$ cat config.mk
export PLATFORM = asap7
export DESIGN_NAME = expansion_shiftreg
export DESIGN_NICKNAME = d
export VERILOG_FILES = /design/src/rtl/expansion_pkg.sv /design/src/rtl/expansion_tick_div.sv /design/src/rtl/expansion_shiftreg.sv
export SDC_FILE = /design/constraint.sdc
export NUM_CORES = 1
export LEC_CHECK = 0
export BUFFER_PORTS_ARGS = -buffer_cell BUFx2_ASAP7_75t_R
export CORE_MARGIN = 1
export CORE_UTILIZATION = 60
export CORNER = WC
export DETAILED_ROUTE_END_ITERATION = 12
export GPL_ROUTABILITY_DRIVEN = 0
export PLACE_DENSITY_LB_ADDON = 0.15
export SLEW_MARGIN = 30
export SYNTH_ARGS = -nofsm -noshare
export SYNTH_HDL_FRONTEND = slang
export SYNTH_SLANG_ARGS = --single-unit
$ cat constraint.sdc
# times in ps, capacitances in fF
create_clock -name sysclk -period 801 [get_ports sysclk]
set_input_delay 160.2 -clock sysclk [delete_from_list [all_inputs] [get_ports sysclk]]
set_output_delay 160.2 -clock sysclk [all_outputs]
set_load 0.5 [all_outputs]
$ cat src/rtl/expansion_pkg.sv
// Shared constants and helpers for the serial I/O expander engine.
package expansion_pkg;

  // Frame sequencer state encoding.
  localparam logic [2:0] ST_IDLE    = 3'd0;
  localparam logic [2:0] ST_LOAD_LO = 3'd1;
  localparam logic [2:0] ST_LOAD_HI = 3'd2;
  localparam logic [2:0] ST_CLK_LO  = 3'd3;
  localparam logic [2:0] ST_CLK_HI  = 3'd4;

  // Counter width able to hold 0..n-1, never narrower than one bit.
  function automatic int clog2_min1(input int n);
    return (n <= 1) ? 1 : $clog2(n);
  endfunction

endpackage

$ cat src/rtl/expansion_tick_div.sv
// Free-running divider: tick is high on the last count of every CLK_DIV-cycle period.
module expansion_tick_div
  import expansion_pkg::*;
#(
  parameter int CLK_DIV = 4
) (
  input  logic sysclk,
  input  logic rst_n,
  output logic tick
);

  localparam int              DW       = clog2_min1(CLK_DIV);
  localparam logic [DW-1:0]   DIV_LAST = DW'(CLK_DIV - 1);

  logic [DW-1:0] div_r;

  assign tick = (div_r == DIV_LAST);

  // Count 0..CLK_DIV-1 and wrap on the tick cycle.
  always_ff @(posedge sysclk or negedge rst_n) begin
    if (!rst_n) begin
      div_r <= '0;
    end else if (tick) begin
      div_r <= '0;
    end else begin
      div_r <= div_r + DW'(1);
    end
  end

endmodule

$ cat src/rtl/expansion_shiftreg.sv
// Serial I/O expander: shifts a parallel word into a 595-style output chain while
// reading a word back from a 165-style input chain, frame after frame.
module expansion_shiftreg
  import expansion_pkg::*;
#(
  parameter int WIDTH   = 8,
  parameter int CLK_DIV = 4
) (
  input  logic             sysclk,
  input  logic             rst_n,
  input  logic [WIDTH-1:0] data_out,
  output logic [WIDTH-1:0] data_in,
  output logic             in_valid,
  output logic             EXPANSION0_SHIFTREG_CLOCK,
  output logic             EXPANSION0_SHIFTREG_LOAD,
  output logic             EXPANSION0_SHIFTREG_OUT,
  input  logic             EXPANSION0_SHIFTREG_IN
);

  localparam int            BW       = clog2_min1(WIDTH);
  localparam logic [BW-1:0] BIT_LAST = BW'(WIDTH - 1);

  logic             tick_s;
  logic [2:0]       state_r;
  logic [BW-1:0]    bit_r;
  logic [WIDTH-1:0] tx_r;
  logic [WIDTH-1:0] rx_r;
  logic [WIDTH-1:0] tx_shift_s;
  logic [WIDTH-1:0] rx_shift_s;
  logic [WIDTH-1:0] in_ext_s;

  expansion_tick_div #(
    .CLK_DIV(CLK_DIV)
  ) u_tick_div (
    .sysclk(sysclk),
    .rst_n (rst_n),
    .tick  (tick_s)
  );

  // MSB-first transmit; received bits enter at the LSB so the first bit ends up on top.
  assign in_ext_s   = WIDTH'(EXPANSION0_SHIFTREG_IN);
  assign tx_shift_s = tx_r << 1'b1;
  assign rx_shift_s = (rx_r << 1'b1) | in_ext_s;

  // Frame sequencer: every state change happens on a divider tick; in_valid self-clears.
  always_ff @(posedge sysclk or negedge rst_n) begin
    if (!rst_n) begin
      state_r                   <= ST_IDLE;
      bit_r                     <= '0;
      tx_r                      <= '0;
      rx_r                      <= '0;
      data_in                   <= '0;
      in_valid                  <= 1'b0;
      EXPANSION0_SHIFTREG_CLOCK <= 1'b0;
      EXPANSION0_SHIFTREG_LOAD  <= 1'b1;
      EXPANSION0_SHIFTREG_OUT   <= 1'b0;
    end else begin
      in_valid <= 1'b0;
      if (tick_s) begin
        case (state_r)
          ST_IDLE: begin
            tx_r                      <= data_out;
            EXPANSION0_SHIFTREG_LOAD  <= 1'b0;
            EXPANSION0_SHIFTREG_CLOCK <= 1'b0;
            state_r                   <= ST_LOAD_LO;
          end
          ST_LOAD_LO: begin
            // LOAD rising latches the previous frame into the 595 outputs.
            EXPANSION0_SHIFTREG_LOAD <= 1'b1;
            EXPANSION0_SHIFTREG_OUT  <= tx_r[WIDTH-1];
            state_r                  <= ST_LOAD_HI;
          end
          ST_LOAD_HI: begin
            bit_r   <= '0;
            state_r <= ST_CLK_LO;
          end
          ST_CLK_LO: begin
            // Sample the 165 output before the rising edge shifts it.
            rx_r                      <= rx_shift_s;
            EXPANSION0_SHIFTREG_CLOCK <= 1'b1;
            state_r                   <= ST_CLK_HI;
          end
          ST_CLK_HI: begin
            EXPANSION0_SHIFTREG_CLOCK <= 1'b0;
            if (bit_r != BIT_LAST) begin
              bit_r                   <= bit_r + BW'(1);
              tx_r                    <= tx_shift_s;
              EXPANSION0_SHIFTREG_OUT <= tx_shift_s[WIDTH-1];
              state_r                 <= ST_CLK_LO;
            end else begin
              data_in                  <= rx_r;
              in_valid                 <= 1'b1;
              tx_r                     <= data_out;
              EXPANSION0_SHIFTREG_LOAD <= 1'b0;
              state_r                  <= ST_LOAD_LO;
            end
          end
          default: begin
            state_r                   <= ST_IDLE;
            EXPANSION0_SHIFTREG_CLOCK <= 1'b0;
            EXPANSION0_SHIFTREG_LOAD  <= 1'b1;
          end
        endcase
      end
    end
  end

endmodule

==> results.txt, run 1 <==
----------------------------------------------------
[STA]
  Number of pins with negative max-slew slack in the final report ... 0
  Worst setup margin ... around 330 ps
  Clk_skew ... ~9.0 ps
  Actual slew at the worst max-slew pin ... 210.0 ps
  Time the worst path needs with I/O delays and setup ... between 400 and 500 ps
  Final Hold Viols ... 0
  Unrepaired setup endpoints after global routing ... no
  Final setup TNS ... 0 ps
  Timing-limited maximum frequency ... around 2100 MHz
  Total of endpoints with negative setup slack in the final report ... 0
  Final period utilization ... 0.5840
  Max-slew headroom ... 0.3437

[Cells and area]
  Number of inserted filler cells in the final layout ... 240
  Area added between synthesis and finish ... 15.37%
  Fin util ... 0.7246
  Antenna fix cells ... 0
  Layout cell share with drive strength beyond 1 ... 0.2906
  Layout net count ... 244

[CTS]
  Clk pin slew, worst setup/hold paths ... between 50 and 60 ps
  Number of gates given a new drive strength after cts ... 0
  Number of buffers on the longest clock path ... 2
  Number of buffers created by CTS ... 5
  TritonCTS clock tree ... done
  Post-CTS Hold Fix Bufs ... 0
  H-tree levels ... 2
  Clock latency on the worst-skew pair ... around 80 ps
  Setup repair bufs after CTS ... 0
  Count of clock tree sinks ... 36
  Clock root buffer master ... BUFx2_ASAP7_75t_R

[Power]
  Final Total Pwr ... about 57 uW
  Power density over cell area ... 1822 mW/mm^2
  Leakage ... about 340 nW
  Peak supply drop ... around 0.00057 V

[Global route]
  Final global-route overflow total ... 0
  Overall routing resource usage ... 0.07301
  Largest net degree at the start of global routing ... 17
  Via count of the first global-routing pass ... about 1.6k
  First-pass GRT wire length ... roughly 730 um

[Synthesis]
  Post-Syn Area ... around 27 sq um
  Average cell area after synthesis ... 0.1510 sq um
  Cell types with the largest area share after synthesis ... DFFASRHQNx1_ASAP7_75t_R 50%, OA21x2_ASAP7_75t_R 6.4%, NAND2x1_ASAP7_75t_R 4.9%
  Warnings from Yosys ... 1
  Sequential cell area fraction in the yosys report ... 0.5049
  Post-synthesis sequential element count ... 36
  Netlist cell types ... 32
  Post-synthesis instance total ... 179
  Most instantiated flip-flop cell in the synthesis netlist ... DFFASRHQNx1_ASAP7_75t_R
  Proportion of synthesized flip-flops having asynchronous set or reset ... 1.000
  Post-synth top area cell ... DFFASRHQNx1_ASAP7_75t_R
  Area share of the leading cell type in the synthesized netlist ... 0.5049

[Critical path]
  Crit-path max FO ... 10
  Destination of the worst register-to-register timing path ... rx_r[2]
  Element type at the critical path start ... flip-flop
  Endpoint required time on the critical path ... around 860 ps
  Critical path start-end classification ... flip-flop to flip-flop
  Worst reg2reg path depth ... 6
  Critical Path End Type ... flip-flop
  Critical path data arrival time ... 522 ps
  Slack of the worst reg-to-reg path ... between 300 and 400 ps
  Critical R2R Launch ... state_r[0]

[Floorplanning]
  I/O pin count ... 23
  Chip Width ... 8.712 um
  Standard cell core area ... ~43 sq um
  Die height ... between 8 and 9 um
  Initial Util ... 0.6280
  # rows ... 24
  Area of the die ... between 70 and 80 sq um

[Place]
  Post-DP HPWL ... approximately 320 um
  Pre-CTS WS ... 350.4 ps
  Number of I/O port buffers ... 22

[Detailed routing]
  Number of design-rule violations left by the first detailed-router iteration ... 29
  M4 wirelength from detailed routing ... between 30 and 40 um
  Number of nets with antenna violations after detailed routing ... 0
  First-pass DRT Iterations ... 2
  DRC violations left ... 0
  DRT Wirelength ... between 400 and 500 um
  Vias after detailed routing ... 1,745
  Mean number of vias per cell ... between 6 and 7
  M3 wire len ... between 200 and 250 um
  WL/cell ... around 1.5 um
  Routed length on M2 ... about 170 um

[Status]
  Status ... complete, no violations

[Worst hold path]
  Type of the tightest min-delay check ... primary input to asynchronous set/reset pin

[Flow run]
  Number of max-capacitance violations reported ... 0

----------------------------------------------------
logic make-up after synthesis:
| family | after synthesis | share of synthesized area |
|---|---|---|
| AND/OR/NAND/NOR | 55 | 0.1882 |
| flip-flops | 36 | 0.5049 |
| buffers and inverters | 43 | 0.1090 |
| XOR/XNOR | 1 | 0.005933 |
| AO/OA/AOI/OAI | 43 | 0.1904 |
| other | 1 | 0.001618 |
per-stage QoR:
step / cell area, sq um / cells / hold WS, ps
floorplan: 28.56 / 214 / 79.46
global placement: 29.90 / 270 / 83.61
detailed placement: 30.46 / 274 / 85.76
CTS: 31.19 / 282 / 68.11
global route: 31.19 / 282 / 61.46
finish: 31.19 / 282 / 69.14
routing by layer:
layer	GRT usage	share of wire
M7	0	0
M3	0.1385	0.49
M2	0.1640	0.39
M4	0.02788	0.080
M6	0	0
M5	0.02918	0.033
critical path, cell delays in order (launching register included):
cell and delay (ps):
DFFASRHQNx1_ASAP7_75t_R 151, OR3x1_ASAP7_75t_R 67, OR3x1_ASAP7_75t_R 77, BUFx3_ASAP7_75t_R 52, BUFx4f_ASAP7_75t_R 39, NAND2x1_ASAP7_75t_R 18
OA21x2_ASAP7_75t_R 35
Yosys cell counts, types with 2 or more instances:
master and instances:
AND2x2_ASAP7_75t_R 3, AND3x1_ASAP7_75t_R 9, AND4x1_ASAP7_75t_R 2, AO21x1_ASAP7_75t_R 7, AOI211x1_ASAP7_75t_R 2, AOI21x1_ASAP7_75t_R 4, AOI221x1_ASAP7_75t_R 4, BUFx2_ASAP7_75t_R 2
BUFx3_ASAP7_75t_R 6, BUFx6f_ASAP7_75t_R 5, DFFASRHQNx1_ASAP7_75t_R 36, INVx1_ASAP7_75t_R 28, NAND2x1_ASAP7_75t_R 15, NOR2x1_ASAP7_75t_R 6, OA211x2_ASAP7_75t_R 4, OA21x2_ASAP7_75t_R 17
OAI22x1_ASAP7_75t_R 2, OR2x2_ASAP7_75t_R 3, OR3x1_ASAP7_75t_R 11
layout by cell type, fill, tap and decap left out, drive strengths merged:
master	n
AOI21	4
OR5	1
BUF	32
OR2	4
AOI221	4
DFFASRHQN	36
AOI211	2
OR4	1
OA211	4
NOR3	1
AO21	7
OAI22	2
OAI21	1
NOR2	6
AND3	9
OR3	11
XOR2	1
AND2	3
NAND2	16
AND4	3
AO221	1
INV	31
OA21	17
OA22	1
TIEHI	36
worst max-delay path by stage:
stage	startpoint	to	slack, ps
floorplan	u_tick_div.div_r[0]	data_in[4]	405
global placement	bit_r[0]	data_in[7]	362
detailed placement	state_r[0]	rx_r[3]	350
CTS	state_r[0]	rx_r[3]	337
global route	state_r[2]	rx_r[0]	318
finish	state_r[0]	rx_r[2]	333
registers in the layout, summed over array words and instances (netlist names):
name / cells
data_in: 8
rx_r: 8
tx_r: 8
bit_r: 3
state_r: 3
u_tick_div.div_r: 2
EXPANSION0_SHIFTREG_CLOCK: 1
EXPANSION0_SHIFTREG_LOAD: 1
EXPANSION0_SHIFTREG_OUT: 1
in_valid: 1
where the power goes:
group	total [mW]	switching [mW]	internal (mW)
Clock	0.0243	0.0143	0.0100
Combinational	0.00429	0.00247	0.00158
Sequential	0.0282	0.000459	0.0276
area by class of cell:
type                    count  area [sq um]  area share
tie cells                  36         1.575     0.05049
inverters                  29         1.283     0.04114
repair buffers             26         2.158     0.06919
well taps                  48         1.400     0.04488
multi-input cells          99         10.40      0.3333
flip-flops and latches     36         13.65      0.4376
clock inverters             2        0.1604    0.005143
clock buffers               6        0.5686     0.01823
Note: power is estimated with default switching activity, not from simulation.
==> run 2, diff against run 1 <==
--- a/config.mk
+++ b/config.mk
@@ -5,9 +5,10 @@
 export SDC_FILE = /design/constraint.sdc
 export NUM_CORES = 1
 export LEC_CHECK = 0
+export ABC_AREA = 1
 export BUFFER_PORTS_ARGS = -buffer_cell BUFx2_ASAP7_75t_R
 export CORE_MARGIN = 1
-export CORE_UTILIZATION = 60
+export CORE_UTILIZATION = 59
 export CORNER = WC
 export DETAILED_ROUTE_END_ITERATION = 12
 export GPL_ROUTABILITY_DRIVEN = 0
==> constraint.sdc (replaced) <==
# times in ps, capacitances in fF
create_clock -name sysclk -period 479 [get_ports sysclk]
set_input_delay 95.8 -clock sysclk [delete_from_list [all_inputs] [get_ports sysclk]]
set_output_delay 95.8 -clock sysclk [all_outputs]
set_load 0.5 [all_outputs]
==> run 2 against run 1 <==
Compared with the run above:
- non-clock buffer count decreased by 1
- die area increased by 7.4%
- flip-flop and latch count stayed put
- hold slack worse by 30 ps
- core utilization fell by 0.99 points
- global-route usage fell by 0.18 points
==> results.txt, run 2 <==
----------------------------------------------------
[Cells and area]
  Fin util ... 0.7147
  Antenna fix cells ... 0
  Commonest cells after routing, fill and taps aside ... 42 x OAI21x1_ASAP7_75t_R, 36 x DFFASRHQNx1_ASAP7_75t_R, 36 x TIEHIx1_ASAP7_75t_R
  Layout net count ... 264
  Layout cell share with drive strength beyond 1 ... 0.2055
  Leading cell type in the layout, fill and taps excluded ... OAI21x1_ASAP7_75t_R
  Number of inserted filler cells in the final layout ... between 200 and 250
  Leading registers by flop count ... data_in (8), rx_r (8), tx_r (8)
  Area added between synthesis and finish ... 15.31%

[Detailed routing]
  Number of nets with antenna violations after detailed routing ... 0
  Routed length on M2 ... roughly 150 um
  Vias after detailed routing ... 1,758
  Number of design-rule violations left by the first detailed-router iteration ... 13
  M3 wire len ... approximately 220 um
  WL/cell ... ~1.4 um
  First-pass DRT Iterations ... 3
  DRT Wirelength ... about 430 um
  M4 wirelength from detailed routing ... 45 um
  Mean number of vias per cell ... 5.802
  DRC violations left ... 0

[Synthesis]
  Proportion of synthesized flip-flops having asynchronous set or reset ... 1.000
  Fraction of the mapped netlist area in adder cells ... 0
  Netlist cell types ... 28
  Sequential cell area fraction in the yosys report ... 0.4682
  Post-synthesis share of cell area spent on and, or, nand and nor gates ... 0.1916
  XOR/XNOR Fraction of Synth Area ... 0.01101
  Average cell area after synthesis ... about 0.15 sq um
  Share of the synthesized area in compound gates (AO/OA/AOI/OAI) ... 0.2311
  Most common cell in the synthesized netlist ... OAI21x1_ASAP7_75t_R
  Post-synth top area cell ... DFFASRHQNx1_ASAP7_75t_R
  Top cells by count, synth ... 42 x OAI21x1_ASAP7_75t_R, 36 x DFFASRHQNx1_ASAP7_75t_R, 32 x INVx1_ASAP7_75t_R
  Most instantiated flip-flop cell in the synthesis netlist ... DFFASRHQNx1_ASAP7_75t_R
  Area share of the leading cell type in the synthesized netlist ... 0.4682
  Warnings from Yosys ... 1
  Cell types with the largest area share after synthesis ... DFFASRHQNx1_ASAP7_75t_R 47%, OAI21x1_ASAP7_75t_R 17%, INVx1_ASAP7_75t_R 4.8%
  Dominant combinational cell family by area after synthesis ... compound AO/OA/AOI/OAI gates
  Post-synthesis sequential element count ... 36
  Post-Syn Area ... roughly 29 sq um
  Post-synthesis instance total ... 193

[Critical path]
  Crit-path max FO ... 9
  Element type at the critical path start ... flip-flop
  Critical path start-end classification ... flip-flop to flip-flop
  Critical path data arrival time ... between 400 and 500 ps
  Critical Path End Type ... flip-flop
  Endpoint required time on the critical path ... 522 ps

[CTS]
  TritonCTS clock tree ... done
  Number of gates given a new drive strength after cts ... 0
  Number of buffers on the longest clock path ... 2
  Setup repair bufs after CTS ... 0
  Clk pin slew, worst setup/hold paths ... between 40 and 50 ps
  Clock root buffer master ... BUFx2_ASAP7_75t_R
  Clock latency on the worst-skew pair ... 76 ps
  H-tree levels ... 2
  Count of clock tree sinks ... 36
  Post-CTS Hold Fix Bufs ... 0
  Number of buffers created by CTS ... 5

[Place]
  Number of I/O port buffers ... 22
  Post-DP HPWL ... between 300 and 400 um

[Floorplanning]
  Chip Width ... ~9.0 um
  I/O pin count ... 23
  Standard cell core area ... 47.02 sq um
  Area of the die ... roughly 82 sq um
  Initial Util ... 0.6198
  # rows ... 25
  Die height ... 9.028 um

[Flow run]
  Number of max-capacitance violations reported ... 0

[STA]
  Timing-limited maximum frequency ... 2515 MHz
  Max-slew headroom ... 0.4434
  Number of pins with negative max-slew slack in the final report ... 0
  Total of endpoints with negative setup slack in the final report ... 0
  Final period utilization ... 0.8302
  Final Hold Viols ... 0
  Actual slew at the worst max-slew pin ... 178.1 ps
  Clk_skew ... ~6.8 ps
  Time the worst path needs with I/O delays and setup ... 397.7 ps
  Final setup TNS ... 0 ps
  Unrepaired setup endpoints after global routing ... no

[Global route]
  First-pass GRT wire length ... around 700 um
  Final global-route overflow total ... 0
  Largest net degree at the start of global routing ... 28
  Overall routing resource usage ... 0.07126
  Via count of the first global-routing pass ... between 1.5k and 2k

[Power]
  Power density over cell area ... 2748 mW/mm^2
  Peak supply drop ... a little under 0.0009 V
  Leakage ... about 350 nW

[Worst hold path]
  Type of the tightest min-delay check ... primary input to asynchronous set/reset pin

[Status]
  Status ... complete, no violations

----------------------------------------------------
==> run 2: metrics by stage <==
step / area [sq um] / power, mW / cells / hold WS, ps / setup slack, ps
2_1_floorplan: 30.68 / 0.05300 / 228 / 52.96 / 121.9
3_3_place_gp: 32.97 / 0.05590 / 296 / 80.25 / 90.72
3_5_place_dp: 32.97 / 0.05598 / 296 / 80.62 / 85.95
4_1_cts: 33.61 / 0.09326 / 303 / 39.86 / 79.32
5_1_grt: 33.61 / 0.09541 / 303 / 35.67 / 66.99
6_report: 33.61 / 0.09236 / 303 / 39.40 / 81.32
==> run 2: kinds of logic (layout without fill, tap and decap cells) <==
logic type,count (synthesis),count (layout)
XOR/XNOR,2,2
buffers and inverters,43,68
AO/OA/AOI/OAI,60,60
flip-flops,36,36
other,1,36
AND/OR/NAND/NOR,51,51
==> run 2: critical path, stage by stage, from the launching register on <==
cell	delay, ps
DFFASRHQNx1_ASAP7_75t_R	142
INVx4_ASAP7_75t_R	45
NAND3x2_ASAP7_75t_R	40
OR3x1_ASAP7_75t_R	104
OAI21x1_ASAP7_75t_R	31
==> run 2: final timing paths <==
kind / start / to / slack (ps) / cells after the start
max in group asynchronous: rst_n / state_r[2] / 307 / 2
setup / recovery: state_r[2] / data_in[2] / 81 / 4
min in group sysclk: data_out[2] / tx_r[2] / 43 / 3
setup reg to reg: state_r[2] / data_in[2] / 81 / 4
hold / removal: rst_n / data_in[7] / 39 / 1
hold reg to reg: rx_r[4] / data_in[4] / 73 / 1
==> run 2: routing by layer <==
layer	vias to the layer above	share of wire	GRT usage
M1	691	-	-
M2	961	0.34	0.1575
M3	87	0.51	0.1380
M4	19	0.10	0.02344
M5	0	0.042	0.03162
M6	0	0	0
M7	-	0	0
==> run 2: area by class of cell <==
cell class	instances	area, sq um	share of cell area
sequential	36	13.65	0.4061
multi-input combinational	113	12.64	0.3761
timing repair buffer	25	1.837	0.05466
inverter	36	1.808	0.05380
tie	36	1.575	0.04685
tap	50	1.458	0.04338
clock buffer	7	0.6415	0.01909
==> run 2: power breakdown <==
group          switching, mW  internal, mW
sequential          0.000845        0.0469
combinational        0.00433       0.00209
clock                 0.0211        0.0168
==> run 3, diff against run 2 <==
--- a/config.mk
+++ b/config.mk
@@ -5,10 +5,10 @@
 export SDC_FILE = /design/constraint.sdc
 export NUM_CORES = 1
 export LEC_CHECK = 0
-export ABC_AREA = 1
+export ABC_AREA = 0
 export BUFFER_PORTS_ARGS = -buffer_cell BUFx2_ASAP7_75t_R
 export CORE_MARGIN = 1
-export CORE_UTILIZATION = 59
+export CORE_UTILIZATION = 58
 export CORNER = WC
 export DETAILED_ROUTE_END_ITERATION = 12
 export GPL_ROUTABILITY_DRIVEN = 0
==> constraint.sdc (replaced) <==
# times in ps, capacitances in fF
create_clock -name sysclk -period 412 [get_ports sysclk]
set_input_delay 82.4 -clock sysclk [delete_from_list [all_inputs] [get_ports sysclk]]
set_output_delay 82.4 -clock sysclk [all_outputs]
set_load 0.5 [all_outputs]
==> run 3 against run 2 <==
Compared with the run above:
- sequential power increased by 14%
- first-iteration DRC count rose by 110%
- setup slack worse by 59 ps
- combinational power rose by 14%
- highest routed layer unchanged
- final cell count is 4.3% lower
- total power up 17%
- register-to-register slack got worse by 59 ps
- critical endpoint is now data_in[7]
- via count fell by 0.34%
- critical path depth rose by 1
- final area shrank 6.1%
- largest cell class unchanged
- non-clock buffer count grew 9
==> results.txt, run 3 (synthesis results as in run 1) <==
----------------------------------------------------
[Global route]
  Overall routing resource usage ... 0.07144
  Final global-route overflow total ... 0
  Largest net degree at the start of global routing ... 28
  Via count of the first global-routing pass ... 1,641
  First-pass GRT wire length ... about 710 um

[Detailed routing]
  Vias after detailed routing ... 1,752
  WL/cell ... 1.462 um
  DRT Wirelength ... 424 um
  Number of design-rule violations left by the first detailed-router iteration ... 27
  First-pass DRT Iterations ... 4
  Number of nets with antenna violations after detailed routing ... 0
  DRC violations left ... 0
  Mean number of vias per cell ... ~6

[CTS]
  Clock root buffer master ... BUFx2_ASAP7_75t_R
  Clk pin slew, worst setup/hold paths ... 51 ps
  TritonCTS clock tree ... done
  Setup repair bufs after CTS ... 0
  Number of buffers on the longest clock path ... 2
  Clock latency on the worst-skew pair ... 76 ps
  Number of buffers created by CTS ... 5
  Count of clock tree sinks ... 36
  H-tree levels ... 2

[STA]
  Number of pins with negative max-slew slack in the final report ... 0
  Final period utilization ... 0.9448
  Clk_skew ... approximately 8.5 ps
  Final Hold Viols ... 0
  Actual slew at the worst max-slew pin ... roughly 120 ps
  Max-slew headroom ... 0.6163
  Timing-limited maximum frequency ... ~2600 MHz
  Final setup TNS ... 0 ps
  Time the worst path needs with I/O delays and setup ... 389.3 ps
  Total of endpoints with negative setup slack in the final report ... 0
  Unrepaired setup endpoints after global routing ... no
  Final worst hold slack ... around 21 ps

[Flow run]
  Number of max-capacitance violations reported ... 0

[Cells and area]
  Layout net count ... ~250
  Commonest cells after routing, fill and taps aside ... 37 x BUFx2_ASAP7_75t_R, 36 x DFFASRHQNx1_ASAP7_75t_R, 36 x TIEHIx1_ASAP7_75t_R
  Layout cell share with drive strength beyond 1 ... 0.3140
  Area added between synthesis and finish ... 16.78%
  Leading cell type in the layout, fill and taps excluded ... BUFx2_ASAP7_75t_R
  Antenna fix cells ... 0
  Leading registers by flop count ... data_in (8), rx_r (8), tx_r (8)
  Number of inserted filler cells in the final layout ... around 230

[Worst hold path]
  Type of the tightest min-delay check ... primary input to asynchronous set/reset pin

[Critical path]
  Cell family with the largest share of critical-path delay ... simple AND/OR/NAND/NOR gates
  Critical path start-end classification ... flip-flop to flip-flop
  Crit-path max cell delay ... roughly 120 ps
  Worst Path Buf+Inv ... 1
  Crit-path max FO ... 16
  Endpoint required time on the critical path ... ~460 ps
  Element type at the critical path start ... flip-flop
  Critical path data arrival time ... around 430 ps
  Critical Path End Type ... flip-flop
  Critical path's slowest cell ... DFFASRHQNx1_ASAP7_75t_R
  Crit-path cells ... OR2x2, OR4x1, BUFx3, AND2x2, AOI21x1

[Floorplanning]
  Standard cell core area ... between 40 and 50 sq um
  Die height ... between 8 and 9 um
  Initial Util ... 0.6180
  I/O pin count ... 23
  # rows ... 24
  Area of the die ... 77.90 sq um
  Chip Width ... 8.826 um

[Status]
  Status ... complete, no violations

[Power]
  Leakage ... between 300 and 400 nW
  Peak supply drop ... 0.0008651 V
  Power density over cell area ... around 3400 mW/mm^2

[Place]
  Number of I/O port buffers ... 22
  Post-DP HPWL ... 321.2 um

----------------------------------------------------
-- run 3: changes by cell type in the layout (fill, tap and decap cells not counted), sizes merged, moves of 4 or more --
cell,before,now
AOI221,0,4
OAI21,42,1
INV,36,30
AND3,4,9
NOR2,20,6
OA211,0,4
BUF,32,41
OA21,4,17
OR3,2,11
OR2,0,4
NAND3,4,0
-- run 3: path summary, 6_finish.rpt --
check                      depth (start not counted)                     from  slack (ps)                 endpoint
hold reg to reg                                    1  EXPANSION0_SHIFTREG_OUT          83  EXPANSION0_SHIFTREG_OUT
min in group sysclk                                2   EXPANSION0_SHIFTREG_IN          31                  rx_r[0]
hold / removal                                     2                    rst_n          21  EXPANSION0_SHIFTREG_OUT
setup reg to reg                                   5      u_tick_div.div_r[1]          23               data_in[7]
setup / recovery                                   5      u_tick_div.div_r[1]          23               data_in[7]
max in group asynchronous                          3                    rst_n         271                  tx_r[5]
-- run 3: cell type report --
class,instances,area (sq um),area share
Clock buffer,7,0.6415,0.02032
Timing Repair Buffer,34,2.552,0.08083
Tie cell,36,1.575,0.04988
Tap cell,48,1.400,0.04434
Clock inverter,1,0.07290,0.002309
Sequential cell,36,13.65,0.4323
Inverter,29,1.283,0.04065
Multi-Input combinational cell,99,10.40,0.3293
-- run 3: repair_timing --
| action | CTS | global route |
|---|---|---|
| resized for setup | 0 | 0 |
| hold buffers | 1 | 0 |
| hold endpoints to repair | 8 | 0 |
-- run 3: worst register-to-register path, stage by stage, from the launching register on --
cell                     delay (ps)
DFFASRHQNx1_ASAP7_75t_R         120
OR2x2_ASAP7_75t_R                63
OR4x1_ASAP7_75t_R                60
BUFx3_ASAP7_75t_R                52
AND2x2_ASAP7_75t_R               46
AOI21x1_ASAP7_75t_R              18
-- run 3: where the power goes --
| group | total (mW) | leakage, nW | internal [mW] | switching (mW) |
|---|---|---|---|---|
| logic | 0.00761 | 256 | 0.00264 | 0.00471 |
| registers | 0.0547 | 78.3 | 0.0538 | 0.000885 |
| clock network | 0.0458 | 11.0 | 0.0203 | 0.0255 |
| total | 0.108 | 345 | 0.0767 | 0.0311 |
-- run 3: per-layer routing --
layer,vias to the layer above,GRT usage,routed length [um]
M5,0,0.02227,12
M1,674,-,-
M7,-,0,0
M2,958,0.1518,142
M3,101,0.1451,228
M6,0,0,0
M4,19,0.02980,40
-- run 3: stage by stage --
stage / util / power (mW) / cells / cell area, sq um / setup WS, ps
2_1_floorplan: - / 0.06040 / 214 / 28.56 / 15.64
3_5_place_dp: 0.7037 / 0.06382 / 281 / 30.78 / 32.16
4_1_cts: 0.7217 / 0.1089 / 290 / 31.57 / 22.35
3_3_place_gp: 0.7037 / 0.06368 / 281 / 30.78 / 37.31
5_1_grt: 0.7217 / 0.1118 / 290 / 31.57 / 8.205
6_report: 0.7217 / 0.1081 / 290 / 31.57 / 22.74
